===== config.mk =====
export PLATFORM = asap7
export DESIGN_NAME = shift_add_mult4
export DESIGN_NICKNAME = d
export VERILOG_FILES = /design/src/rtl/shift_add_mult4.sv
export SDC_FILE = /design/constraint.sdc
export NUM_CORES = 1
export LEC_CHECK = 0
export ABC_CLOCK_PERIOD_IN_PS = 160
export CELL_PAD_IN_SITES_DETAIL_PLACEMENT = 1
export CELL_PAD_IN_SITES_GLOBAL_PLACEMENT = 1
export CORE_ASPECT_RATIO = 2
export CORE_MARGIN = 1
export CORE_UTILIZATION = 49
export CORNER = BC
export CTS_BUF_LIST = BUFx16f_ASAP7_75t_R
export DETAILED_ROUTE_END_ITERATION = 7
export DONT_BUFFER_PORTS = 1
export PLACE_DENSITY_LB_ADDON = 0.1
export SETUP_SLACK_MARGIN = 30.0
export SLEW_MARGIN = 20
export SYNTH_ARGS = -nofsm -noshare
export SYNTH_HDL_FRONTEND = slang
export SYNTH_SLANG_ARGS = --single-unit

===== constraint.sdc =====
# times in ps, capacitances in fF
create_clock -name clk -period 160 [get_ports clk]
set_input_delay 24 -clock clk [delete_from_list [all_inputs] [get_ports clk]]
set_output_delay 24 -clock clk [all_outputs]
set_load 1 [all_outputs]

===== src/rtl/shift_add_mult4.sv =====
`default_nettype none
// ============================================================================
//  Module   : shift_add_mult4
//  Purpose  : Sequential shift-and-add unsigned multiplier. Forms one partial
//             product per clock using an external WIDTH-bit ripple adder and
//             delivers a 2*WIDTH-bit product together with a one-cycle done.
//  Ports    : clk, rst          - rising-edge clock, async active-high reset
//             start             - request, honoured only in IDLE or DONE
//             a_in, b_in        - multiplicand / multiplier, captured at start
//             add_a, add_b      - operands driven to the external adder
//             add_sum, add_cout - combinational result from that adder
//             product           - result, held until the next completion
//             busy, done        - state decodes (RUN / DONE)
//  Options  : MULT_ZERO_SKIP_EN - a zero operand at start jumps straight to
//             DONE with product 0, skipping the RUN phase.
//  Revision : 1.0 - initial release
// ============================================================================
module shift_add_mult4 #(
    parameter int WIDTH = 4
) (
    input  logic                 clk,
    input  logic                 rst,
    input  logic                 start,
    input  logic [WIDTH-1:0]     a_in,
    input  logic [WIDTH-1:0]     b_in,
    output logic [WIDTH-1:0]     add_a,
    output logic [WIDTH-1:0]     add_b,
    input  logic [WIDTH-1:0]     add_sum,
    input  logic                 add_cout,
    output logic [2*WIDTH-1:0]   product,
    output logic                 busy,
    output logic                 done
);

    localparam int CNT_W = $clog2(WIDTH) + 1;

    localparam logic [1:0] c_st_idle = 2'd0;
    localparam logic [1:0] c_st_run  = 2'd1;
    localparam logic [1:0] c_st_done = 2'd2;

    // Count value seen on the edge that performs the final RUN step.
    localparam logic [CNT_W-1:0] c_cnt_last = CNT_W'(WIDTH - 1);

    logic [1:0]         state_q,   state_d;
    logic [WIDTH-1:0]   acc_hi_q,  acc_hi_d;
    logic [WIDTH-1:0]   mplr_q,    mplr_d;
    logic [WIDTH-1:0]   mcand_q,   mcand_d;
    logic [CNT_W-1:0]   cnt_q,     cnt_d;
    logic [2*WIDTH-1:0] product_q, product_d;

    logic               w_accept;
    logic               w_zero_skip;
    logic               w_last_step;
    logic [2*WIDTH-1:0] w_step;

    // A new operation may begin from IDLE, or straight out of DONE so that
    // back-to-back multiplies lose no cycle.
    assign w_accept    = start && ((state_q == c_st_idle) || (state_q == c_st_done));
    assign w_last_step = (cnt_q == c_cnt_last);

`ifdef MULT_ZERO_SKIP_EN
    assign w_zero_skip = (a_in == '0) || (b_in == '0);
`else
    assign w_zero_skip = 1'b0;
`endif

    // One shift-add step: adder result (carry kept) becomes the new upper
    // half, and the consumed multiplier bit falls off the bottom.
    assign w_step = {add_cout, add_sum, mplr_q[WIDTH-1:1]};

    // ------------------------------------------------------------------
    // State and datapath registers
    // ------------------------------------------------------------------
    always_ff @(posedge clk or posedge rst) begin
        if (rst) begin
            state_q   <= c_st_idle;
            acc_hi_q  <= '0;
            mplr_q    <= '0;
            mcand_q   <= '0;
            cnt_q     <= '0;
            product_q <= '0;
        end else begin
            state_q   <= state_d;
            acc_hi_q  <= acc_hi_d;
            mplr_q    <= mplr_d;
            mcand_q   <= mcand_d;
            cnt_q     <= cnt_d;
            product_q <= product_d;
        end
    end

    // ------------------------------------------------------------------
    // Next-state logic
    // ------------------------------------------------------------------
    always_comb begin
        state_d = state_q;
        case (state_q)
            c_st_idle, c_st_done: begin
                if (w_accept) begin
                    state_d = w_zero_skip ? c_st_done : c_st_run;
                end else begin
                    state_d = c_st_idle;
                end
            end
            c_st_run: begin
                // start is deliberately not looked at here.
                if (w_last_step) begin
                    state_d = c_st_done;
                end
            end
            default: state_d = c_st_idle;
        endcase
    end

    // ------------------------------------------------------------------
    // Datapath next values
    // ------------------------------------------------------------------
    always_comb begin
        acc_hi_d  = acc_hi_q;
        mplr_d    = mplr_q;
        mcand_d   = mcand_q;
        cnt_d     = cnt_q;
        product_d = product_q;

        if (w_accept) begin
            mcand_d  = a_in;
            mplr_d   = b_in;
            acc_hi_d = '0;
            cnt_d    = '0;
            if (w_zero_skip) begin
                product_d = '0;
            end
        end else if (state_q == c_st_run) begin
            acc_hi_d = w_step[2*WIDTH-1:WIDTH];
            mplr_d   = w_step[WIDTH-1:0];
            cnt_d    = cnt_q + 1'b1;
            if (w_last_step) begin
                product_d = w_step;
            end
        end
    end

    // ------------------------------------------------------------------
    // Outputs: pure decodes of registered state, no glitch paths
    // ------------------------------------------------------------------
    always_comb begin
        add_a   = acc_hi_q;
        add_b   = mplr_q[0] ? mcand_q : '0;
        busy    = (state_q == c_st_run);
        done    = (state_q == c_st_done);
        product = product_q;
    end

endmodule
`default_nettype wire


==> results of run 1 <==
path summary, 6_finish.rpt:
check                           start         end  slack (ps)
max                        state_q[0]   mplr_q[3]           9
min                        add_sum[0]   mplr_q[3]           4
max reg2reg                state_q[0]   mplr_q[3]           9
min reg2reg                mcand_q[1]  mcand_q[1]          51
max in group asynchronous         rst    cnt_q[2]         140
min in group asynchronous         rst  mcand_q[2]           4
synth_stat cells:
library cell,instances
OAI21x1,1
OR5x1,8
BUFx3,1
OA21x2,13
AOI221x1,1
OR3x1,1
OA31x2,1
BUFx4f,1
AO221x1,4
AO31x2,1
AO21x1,1
INVx4,1
BUFx2,3
OA211x2,1
TIEHIx1,1
AND4x1,1
AO32x1,4
NAND2x1,5
OR4x1,1
INVx1,18
INVx2,1
AND3x1,6
NOR2x1,5
AND2x2,2
OR2x2,1
BUFx6f,3
DFFASRHQNx1,25
routing by layer:
layer	routed length, µm	vias to the layer above
M7	0	-
M6	0	0
M5	27	0
M4	45	28
M3	268	115
M2	132	752
M1	-	468
placed cells by master (no fill, tap or decap):
cell type / n
OA31x2: 1
NAND2x2: 4
OA21x2: 13
OR2x2: 1
AO31x2: 1
BUFx4f: 1
AO221x1: 4
OAI21x1: 1
OR3x1: 1
AO32x1: 4
AND4x2: 2
TIEHIx1: 25
OR5x1: 8
NAND2x1: 1
AND3x1: 6
BUFx16f: 3
AND2x4: 2
AO21x1: 1
OA211x2: 1
AOI221x1: 1
OR4x1: 1
INVx4: 2
NOR2x1: 5
INVx2: 2
INVx1: 18
BUFx6f: 7
BUFx2: 9
DFFASRHQNx1: 25
BUFx3: 13
sequential cells by signal, summed over array words and instances, names as in the netlist:
name / count
mplr_q: 4
cnt_q: 3
mcand_q: 4
add_a: 4
state_q: 2
product: 8
through the flow:
stage,setup slack (ps),power (mW),hold WS [ps]
finish,8.61,1.44,3.60
global route,6.64,1.48,2.97
CTS,13.7,1.37,3.47
detailed placement,18.6,1.02,25.8
floorplan,19.6,0.949,28.9
global placement,20.9,1.00,25.8
cell type report:
| class | instances | area, µm² |
|---|---|---|
| fill | 268 | 10.7 |
| sequential | 25 | 9.48 |
| multi-input combinational | 58 | 6.72 |
| timing repair buffer | 30 | 2.93 |
| tap | 62 | 1.81 |
| tie | 25 | 1.09 |
| clock buffer | 3 | 0.962 |
| inverter | 20 | 0.948 |
| timing repair inverter | 1 | 0.0875 |
| clock inverter | 1 | 0.0437 |
worst max-delay path: stages, from the launching register on:
cell and delay (ps):
DFFASRHQNx1 52, BUFx3 24, NAND2x2 12, OA21x2 25
AO221x1 22
repair_timing:
item / in CTS / in global routing
setup buffers: 9 / 1
cloned: 1 / 3
hold endpoints to repair: 10 / 0
gates resized for setup: 11 / 14
pin swaps: 11 / 3
setup endpoints to repair: 21 / 26
hold buffers: 9 / 0
cells by family after synthesis:
| family | after synthesis |
|---|---|
| compound gates | 27 |
| buf+inv | 28 |
| flops | 25 |
| other cells | 1 |
| simple gates | 30 |
power by group through the flow:
stage	clock network [mW]	logic [mW]	registers, mW
2_1_floorplan	0	0.465	0.485
3_3_place_gp	0	0.512	0.492
3_5_place_dp	0	0.520	0.495
4_1_cts	0.259	0.629	0.486
5_1_grt	0.264	0.715	0.500
6_report	0.259	0.690	0.494
==> impl_summary.log, run 1 <==
[metrics] share of the core filled with cells in the final layout: 0.692
[metrics] class of the most critical hold timing path: input port to register
[metrics] number of cells produced by synthesis: about 110
[metrics] number of global-route vias before repair: ~1.3k
[metrics] antenna diode count: 0
[metrics] fraction of power consumed by the clock network: 0.180
[metrics] Bufs on Longest Clock Path: 2
[metrics] DR DRC count: 0
[metrics] Clk pin slew, worst setup/hold paths: 10 ps
[metrics] setup repair after global routing missed its margin: true
[metrics] number of endpoints with negative hold slack in the final report: 0
[metrics] depth of the worst register-to-register path: 4
[metrics] placed cell count: roughly 200
[metrics] Total Routed Length: about 470 µm
[metrics] peak-usage layer in the global routing report: M3
[metrics] part of the power in registers: 0.342
[metrics] Post-Route Setup TNS: 0 ps
[metrics] Worst EP required: 174 ps
[metrics] xor-xnor portion of the synthesized cell area: 0
[metrics] number of port buffers: 0
[metrics] simple-gate share of the synthesized area: 0.164
[metrics] Final Slew Violations: 0
[metrics] vertical extent of the die: 10.5 µm
[metrics] fraction of the mapped netlist area in adder cells: 0
[metrics] placed instance area: 20.3 µm²
[metrics] global-route congestion overflow total: 0
[metrics] kind of launch point of the worst setup path: register
[metrics] total number of nets in the final design: 180
[metrics] maximum number of pins on one net before global-route repair: 26
[metrics] I/O Pins: 34
[metrics] crit path DAT: roughly 170 ps
[metrics] IR Drop Worst-Case VDD: ~15 mV
[metrics] sum of net half-perimeters after detailed placement: between 200 and 300 µm
[metrics] count of synthesis-stage warnings from yosys: 1
[metrics] M4 Use GR: 0.0221
[metrics] Logic pwr share: 0.478
[metrics] number of vias per cell after detailed routing: 6.06
[metrics] Clock Skew: about 2.1 ps
[metrics] overall die area: between 60 and 70 µm²
[metrics] Final Critical Period: about 150 ps
[metrics] number of buffers added by the clock tree synthesis step: 3
[metrics] largest family of logic cells by synthesized area: compound AO/OA/AOI/OAI gates
[metrics] wire length of the first global-routing pass: 681 µm
[metrics] Switching Fraction: 0.348
[metrics] Starting DRT DRC Count: 35
[metrics] area share of the largest cell type after synthesis: 0.540
[metrics] Max Clk Rate: about 6600 MHz
[metrics] result of the run: completed
[metrics] initial core utilization: 0.504
[metrics] M2 usage in global routing: 0.174
[metrics] synthesized-area fraction occupied by ao, oa, aoi and oai cells: 0.191
[metrics] H-tree depth: 1
[metrics] share of the yosys chip area belonging to registers: 0.540
[metrics] CTS tree: done
[metrics] setup violation total in the final timing report: 0
[metrics] most area-consuming cells after synthesis: DFFASRHQNx1 54%, OA21x2 7.6%, OR5x1 5.3%
[metrics] die width: around 6.2 µm
[metrics] worst relative slew slack: 0.806
[metrics] number of max-cap violations: 0
[metrics] total number of clock tree sinks: 25
[metrics] overall routing resource usage: 0.0882
[metrics] Worst-Skew Late Latency: around 30 ps
[metrics] Tcrit/Tclk final: 0.946
[metrics] Avg WL per Cell: between 2 and 2.5 µm
[metrics] layout cell share with drive strength beyond 1: 0.380
[metrics] Switching Power: 0.502 mW
[metrics] number of standard cells in the final layout excluding fillers: between 200 and 250
[metrics] Post-Syn Area per Cell: 0.158 µm²
[metrics] total core area: approximately 35 µm²
[metrics] Area growth syn-to-layout: 37.1%
[metrics] power density relative to cell area: ~60000 mW/mm²
[metrics] Clock Root Buffer: BUFx16f
[metrics] largest fanout on the critical path: 8
[metrics] row count: 31
[metrics] Critical Path Sink Type: register
[metrics] leakage power figure: roughly 11 nW
[metrics] count of distinct cell types in the synthesized netlist: 27
[metrics] Worst Setup Path Type: register to register
[metrics] Vias: 1363
[metrics] hold path cells: 1
[metrics] M3 capacity usage during global routing: 0.194
[metrics] Synth area leader: DFFASRHQNx1
[metrics] Yosys reg bits: 25
[metrics] cell area after synthesis: 17.6 µm²
[metrics] Final ANT Viol Nets: 0
[metrics] Internal Power: 0.941 mW
[metrics] final cell area excluding filler cells: about 24 µm²
[metrics] first-pass iteration count of the detailed router: 3
[metrics] Slew @ Worst Pin: between 60 and 70 ps
[metrics] placer's final routability congestion estimate: between 0.5 and 0.6
Power figures use the tool's default switching activity.
==> inputs of run 2 (changes only) <==
CORE_UTILIZATION = 45   (was 49)
==> impl_summary.log, run 2 (synthesis gave the netlist of run 1 again) <==
[metrics] result of the run: completed
[metrics] final hold slack: 3.09 ps (-0.508 ps)
[metrics] antenna diode count: 0 (unchanged)
[metrics] critical hold path startpoint: add_sum[0]
[metrics] terminating pin of the worst hold path: mplr_q[3]
[metrics] Final Slew Violations: 0 (unchanged)
[metrics] Worst-Skew Late Latency: 29 ps (about the same)
[metrics] global-route congestion overflow total: 0 (unchanged)
[metrics] number of buffers added by the clock tree synthesis step: 3 (unchanged)
[metrics] number of endpoints with negative hold slack in the final report: 0 (unchanged)
[metrics] number of global-route vias before repair: 1298 (-2.3%)
[metrics] H-tree depth: 1 (unchanged)
[metrics] overall routing resource usage: 0.0729 (-0.0153)
[metrics] number of standard cells in the final layout excluding fillers: 218 (-3.1%)
[metrics] depth of the worst register-to-register path: 4 (unchanged)
[metrics] placed cell count: 198 (unchanged)
[metrics] Tcrit/Tclk final: 0.903 (-0.0435)
[metrics] class of the most critical hold timing path: input port to register
[metrics] Bufs on Longest Clock Path: 2 (unchanged)
[metrics] vertical extent of the die: 10.8 µm (+3.5%)
[metrics] slowest cell on the critical path: DFFASRHQNx1
[metrics] number of port buffers: 0 (unchanged)
[metrics] layout cell share with drive strength beyond 1: 0.318 (-0.0622)
[metrics] DR DRC count: 0 (unchanged)
[metrics] initial core utilization: 0.465 (-0.0399)
[metrics] kind of launch point of the worst setup path: register
[metrics] Worst EP required: 136 ps (-38 ps)
[metrics] Final Critical Period: 144 ps (-6.96 ps)
[metrics] total number of clock tree sinks: 25 (unchanged)
[metrics] Worst Setup Path Type: register to output port
[metrics] Post-Route Setup TNS: 0 ps (unchanged)
[metrics] cells traversed along the worst timing path: INVx2 -> BUFx6f -> AND2x4
[metrics] Area growth syn-to-layout: 31.5%
[metrics] die width: 6.42 µm (+3.0%)
[metrics] hold path cells: 1 (unchanged)
[metrics] Clock Root Buffer: BUFx16f
[metrics] Final ANT Viol Nets: 0 (unchanged)
[metrics] number of flip-flops under the largest register name: 8 (unchanged)
[metrics] worst r2r src: state_q[0]
[metrics] worst relative slew slack: 0.821 (+0.0157)
[metrics] largest fanout on the critical path: 6 (-2)
[metrics] Clk pin slew, worst setup/hold paths: 9 ps (about the same)
[metrics] power density relative to cell area: 58700 mW/mm² (-2.0%)
[metrics] maximum number of pins on one net before global-route repair: 26 (unchanged)
[metrics] multi-input gate area in the final layout: 6.43 µm² (-4.3%)
[metrics] r2r endpoint: mplr_q[3]
[metrics] total of fill cells in the finished design: 277 (+3.4%)
[metrics] Critical Path Sink Type: output port
[metrics] overall die area: 69.5 µm² (+6.6%)
[metrics] number of vias per cell after detailed routing: 5.79 (-4.4%)
[metrics] Starting DRT DRC Count: 22 (-37%)
[metrics] Avg WL per Cell: 1.83 µm (-13%)
[metrics] crit path DAT: 120 ps (-45 ps)
[metrics] I/O Pins: 34 (unchanged)
[metrics] leakage power figure: 10.4 nW (-8.7%)
[metrics] FF-to-FF setup slack: 16 ps (+8 ps)
[metrics] number of max-cap violations: 0 (unchanged)
[metrics] Slew @ Worst Pin: 57.1 ps (-5.01 ps)
[metrics] row count: 32 (+3.2%)
[metrics] total core area: 37.8 µm² (+8.6%)
[metrics] commonest cells after routing, fill and taps aside: 25 x DFFASRHQNx1, 25 x TIEHIx1, 19 x INVx1
[metrics] Clock Skew: 1.27 ps (-0.808 ps)
[metrics] FF+latch area: 9.48 µm² (unchanged)
[metrics] share of the core filled with cells in the final layout: 0.611 (-0.0809)
[metrics] CP peak stage delay: 49 ps (-3 ps)
[metrics] total number of nets in the final design: 171 (-5.0%)
[metrics] Total Routed Length: 400 µm (-16%)
[metrics] first-pass iteration count of the detailed router: 4 (+1)
[metrics] placer's final routability congestion estimate: 0.524 (+0.73%)
[metrics] CTS tree: done
[metrics] sum of net half-perimeters after detailed placement: 298 µm (+4.3%)
[metrics] setup repair after global routing missed its margin: true
[metrics] IR Drop Worst-Case VDD: 15.3 mV (-0.17%)
[metrics] setup violation total in the final timing report: 0 (unchanged)
[metrics] Vias: 1263 (-7.3%)
[metrics] wire length of the first global-routing pass: 636 µm (-6.6%)
[metrics] Max Clk Rate: 6920 MHz (+4.8%)
==> run 2: cell types whose count changed in the layout (fill, tap and decap cells not counted) <==
cell,before,now
INVx5,0,1
BUFx3,13,7
INVx4,2,0
AND4x2,2,1
INVx2,2,1
NAND2x1,1,4
INVx1,18,19
NAND2x2,4,1
BUFx6f,7,6
==> run 2: per-stage QoR <==
step,area [µm²],total power [mW],setup slack [ps]
floorplan,18.6,0.949,19.6
global placement,20.2,0.994,14.3
detailed placement,20.2,1.01,13.4
CTS,22.9,1.34,17.0
global route,23.1,1.39,13.7
finish,23.1,1.36,15.6
==> run 2: metal layers <==
layer  up-vias  global-route usage  wire [µm]
M7           -                   0          0
M6           0                   0          0
M5           0              0.0381         29
M4          27              0.0239         38
M3          90               0.166        220
M2         699               0.124        112
M1         447                   -          -
==> run 2: what timing repair did <==
action                                 CTS  global route
cloned                                   1             0
setup endpoints to repair               22            26
setup buffers                            5             1
endpoints found under the hold margin   10             0
resized for setup                       15             2
pin swaps                               13             2
hold buffers                             9             0
==> run 2: cell type report <==
| cell class | count | area share |
|---|---|---|
| Clock buffer | 3 | 0.0417 |
| Clock inverter | 1 | 0.00190 |
| Inverter | 20 | 0.0411 |
| Multi-Input combinational cell | 57 | 0.279 |
| Sequential cell | 25 | 0.411 |
| Tap cell | 64 | 0.0809 |
| Tie cell | 25 | 0.0474 |
| Timing Repair Buffer | 23 | 0.0979 |
==> run 2: power breakdown <==
group | total [mW] | switching [mW] | internal, mW
clock network | 0.255 | 0.0818 | 0.173
logic | 0.616 | 0.305 | 0.311
registers | 0.485 | 0.0696 | 0.415
total | 1.36 | 0.457 | 0.899
==> run 2: how the worst max path moves through the flow <==
stage | startpoint | endpoint | slack [ps] | depth (start not counted)
finish | state_q[0] | busy | 16 | 3
global route | state_q[0] | busy | 14 | 3
CTS | state_q[1] | busy | 17 | 3
detailed placement | state_q[1] | mplr_q[3] | 13 | 3
global placement | state_q[1] | mplr_q[3] | 14 | 3
floorplan | cnt_q[0] | product[0] | 20 | 4
==> run 2: critical path, delay by kind of cell, from the launching register on <==
| family | cells | cell delay [ps] |
|---|---|---|
| simple gates | 1 | 16 |
| flops | 1 | 49 |
| buf+inv | 2 | 26 |
==> inputs of run 3 (changes only) <==
SETUP_SLACK_MARGIN = default   (was 30.0)
==> impl_summary.log, run 3 (synthesis gave the netlist of run 1 again) <==
[metrics] CTS tree: done
[metrics] Worst Setup Path Type: register to output port
[metrics] Area growth syn-to-layout: 26.2%
[metrics] IR Drop Worst-Case VDD: 16.5 mV (+8.1%)
[metrics] Clk pin slew, worst setup/hold paths: 9 ps (about the same)
[metrics] Final Slew Violations: 0 (unchanged)
[metrics] total core area: 37.8 µm² (unchanged)
[metrics] initial core utilization: 0.465 (unchanged)
[metrics] total of fill cells in the finished design: 280 (+1.1%)
[metrics] M3 wire length: 212 µm (-3.6%)
[metrics] leakage power figure: 9.22 nW (-12%)
[metrics] placed instance area: 20.3 µm² (+0.43%)
[metrics] setup violation total in the final timing report: 0 (unchanged)
[metrics] number of buffers added by the clock tree synthesis step: 3 (unchanged)
[metrics] result of the run: completed
[metrics] FF+latch area: 9.48 µm² (unchanged)
[metrics] Avg WL per Cell: 1.73 µm (-5.8%)
[metrics] cells traversed along the worst timing path: BUFx3 -> AND2x2
[metrics] Worst-Skew Late Latency: 29 ps (about the same)
[metrics] power density relative to cell area: 57700 mW/mm² (-1.8%)
[metrics] CP peak stage delay: 52 ps (+3 ps)
[metrics] global-route congestion overflow total: 0 (unchanged)
[metrics] I/O Pins: 34 (unchanged)
[metrics] total number of clock tree sinks: 25 (unchanged)
[metrics] vertical extent of the die: 10.8 µm (unchanged)
[metrics] number of port buffers: 0 (unchanged)
[metrics] M2 wire length: 109 µm (-2.7%)
[metrics] largest fanout on the critical path: 14 (+8)
[metrics] Post-Route Setup TNS: 0 ps (unchanged)
[metrics] Max Clk Rate: 6380 MHz (-7.8%)
[metrics] first-pass iteration count of the detailed router: 4 (unchanged)
[metrics] commonest cells after routing, fill and taps aside: 25 x DFFASRHQNx1, 25 x TIEHIx1, 19 x INVx1
[metrics] layout cell share with drive strength beyond 1: 0.287 (-0.0315)
[metrics] Tcrit/Tclk final: 0.979 (+0.0766)
[metrics] Worst EP required: 136 ps (about the same)
[metrics] Final ANT Viol Nets: 0 (unchanged)
[metrics] total number of nets in the final design: 167 (-2.3%)
[metrics] number of endpoints with negative hold slack in the final report: 0 (unchanged)
[metrics] number of flip-flops under the largest register name: 8 (unchanged)
[metrics] Starting DRT DRC Count: 9 (-59%)
[metrics] die width: 6.42 µm (unchanged)
[metrics] row count: 32 (unchanged)
[metrics] worst relative slew slack: 0.826 (+0.00479)
[metrics] number of vias per cell after detailed routing: 5.53 (-4.6%)
[metrics] Critical Path Sink Type: output port
[metrics] multi-input gate area in the final layout: 6.24 µm² (-2.9%)
[metrics] class of the most critical hold timing path: input port to register
[metrics] Overall Power: 1.28 mW (-5.7%)
[metrics] wire length of the first global-routing pass: 587 µm (-7.7%)
[metrics] placer's final routability congestion estimate: 0.508 (-3.1%)
[metrics] final cell area excluding filler cells: 22.1 µm² (-4.0%)
[metrics] number of buffer and inverter stages on the critical path: 1 (-1)
[metrics] number of global-route vias before repair: 1246 (-4.0%)
[metrics] slowest cell on the critical path: DFFASRHQNx1
[metrics] number of max-cap violations: 0 (unchanged)
[metrics] length of routed M4 wiring: 26 µm (-32%)
[metrics] Bufs on Longest Clock Path: 2 (unchanged)
[metrics] H-tree depth: 1 (unchanged)
[metrics] sum of net half-perimeters after detailed placement: 295 µm (-1.0%)
[metrics] Clock Skew: 1.57 ps (+0.299 ps)
[metrics] kind of launch point of the worst setup path: register
[metrics] Total Routed Length: 370 µm (-7.5%)
[metrics] Final Critical Period: 157 ps (+12.3 ps)
[metrics] overall die area: 69.5 µm² (unchanged)
[metrics] Vias: 1183 (-6.3%)
[metrics] maximum number of pins on one net before global-route repair: 26 (unchanged)
[metrics] overall routing resource usage: 0.0669 (-0.00607)
[metrics] Slew @ Worst Pin: 55.6 ps (-1.53 ps)
[metrics] antenna diode count: 0 (unchanged)
[metrics] Clock Root Buffer: BUFx16f
[metrics] crit path DAT: 133 ps (+12 ps)
[metrics] DR DRC count: 0 (unchanged)
[metrics] Top delay family on crit path: flip-flops
[run 3: changes by cell type in the layout (fill, tap and decap cells not counted), sizes merged]
cell	change
BUF	-4
[run 3: timing repair]
item	in CTS	in global routing
hold endpoints to repair	10	0
setup buffers	0	2
hold buffers	9	0
gates resized for setup	0	0
endpoints found under the setup margin	0	2
[run 3: cell type report]
cell class                 count  share of cell area
sequential                    25               0.428
inverter                      20              0.0421
clock buffer                   3              0.0434
tap                           64              0.0843
multi-input combinational     57               0.282
timing repair buffer          19              0.0691
clock inverter                 1             0.00197
tie                           25              0.0494
[run 3: where the power goes]
| part | total, mW | switching [mW] | internal, mW |
|---|---|---|---|
| registers | 0.489 | 0.0739 | 0.415 |
| clock network | 0.256 | 0.0833 | 0.173 |
| logic | 0.533 | 0.277 | 0.256 |
[run 3: layer usage]
layer | up-vias | part of all wire | track usage
M1 | 439 | - | -
M2 | 650 | 0.29 | 0.109
M3 | 64 | 0.57 | 0.158
M4 | 30 | 0.070 | 0.0245
M5 | 0 | 0.059 | 0.0288
M6 | 0 | 0 | 0
M7 | - | 0 | 0
[run 3: worst paths after layout]
| check | start | cells past startpoint | endpoint | slack, ps |
|---|---|---|---|---|
| max in group asynchronous | rst | 2 | mcand_q[0] | 141 |
| min | add_sum[0] | 1 | mplr_q[3] | 1 |
| min in group asynchronous | rst | 2 | product[6] | 4 |
| max reg2reg | state_q[0] | 4 | add_a[1] | 10 |
| max | state_q[0] | 2 | done | 3 |
| min reg2reg | add_a[3] | 2 | add_a[3] | 50 |
[run 3: per-stage QoR]
stage | hold slack (ps) | instances | setup WS [ps] | utilization
after detailed placement | 25.5 | 199 | 14.3 | 0.537
final | 1.20 | 214 | 3.32 | 0.586
after CTS | 0.669 | 212 | 0.958 | 0.581
after global placement | 26.1 | 199 | 16.6 | 0.537
after floorplan | 28.9 | 135 | 19.6 | -
after global routing | 0.365 | 214 | -0.242 | 0.586
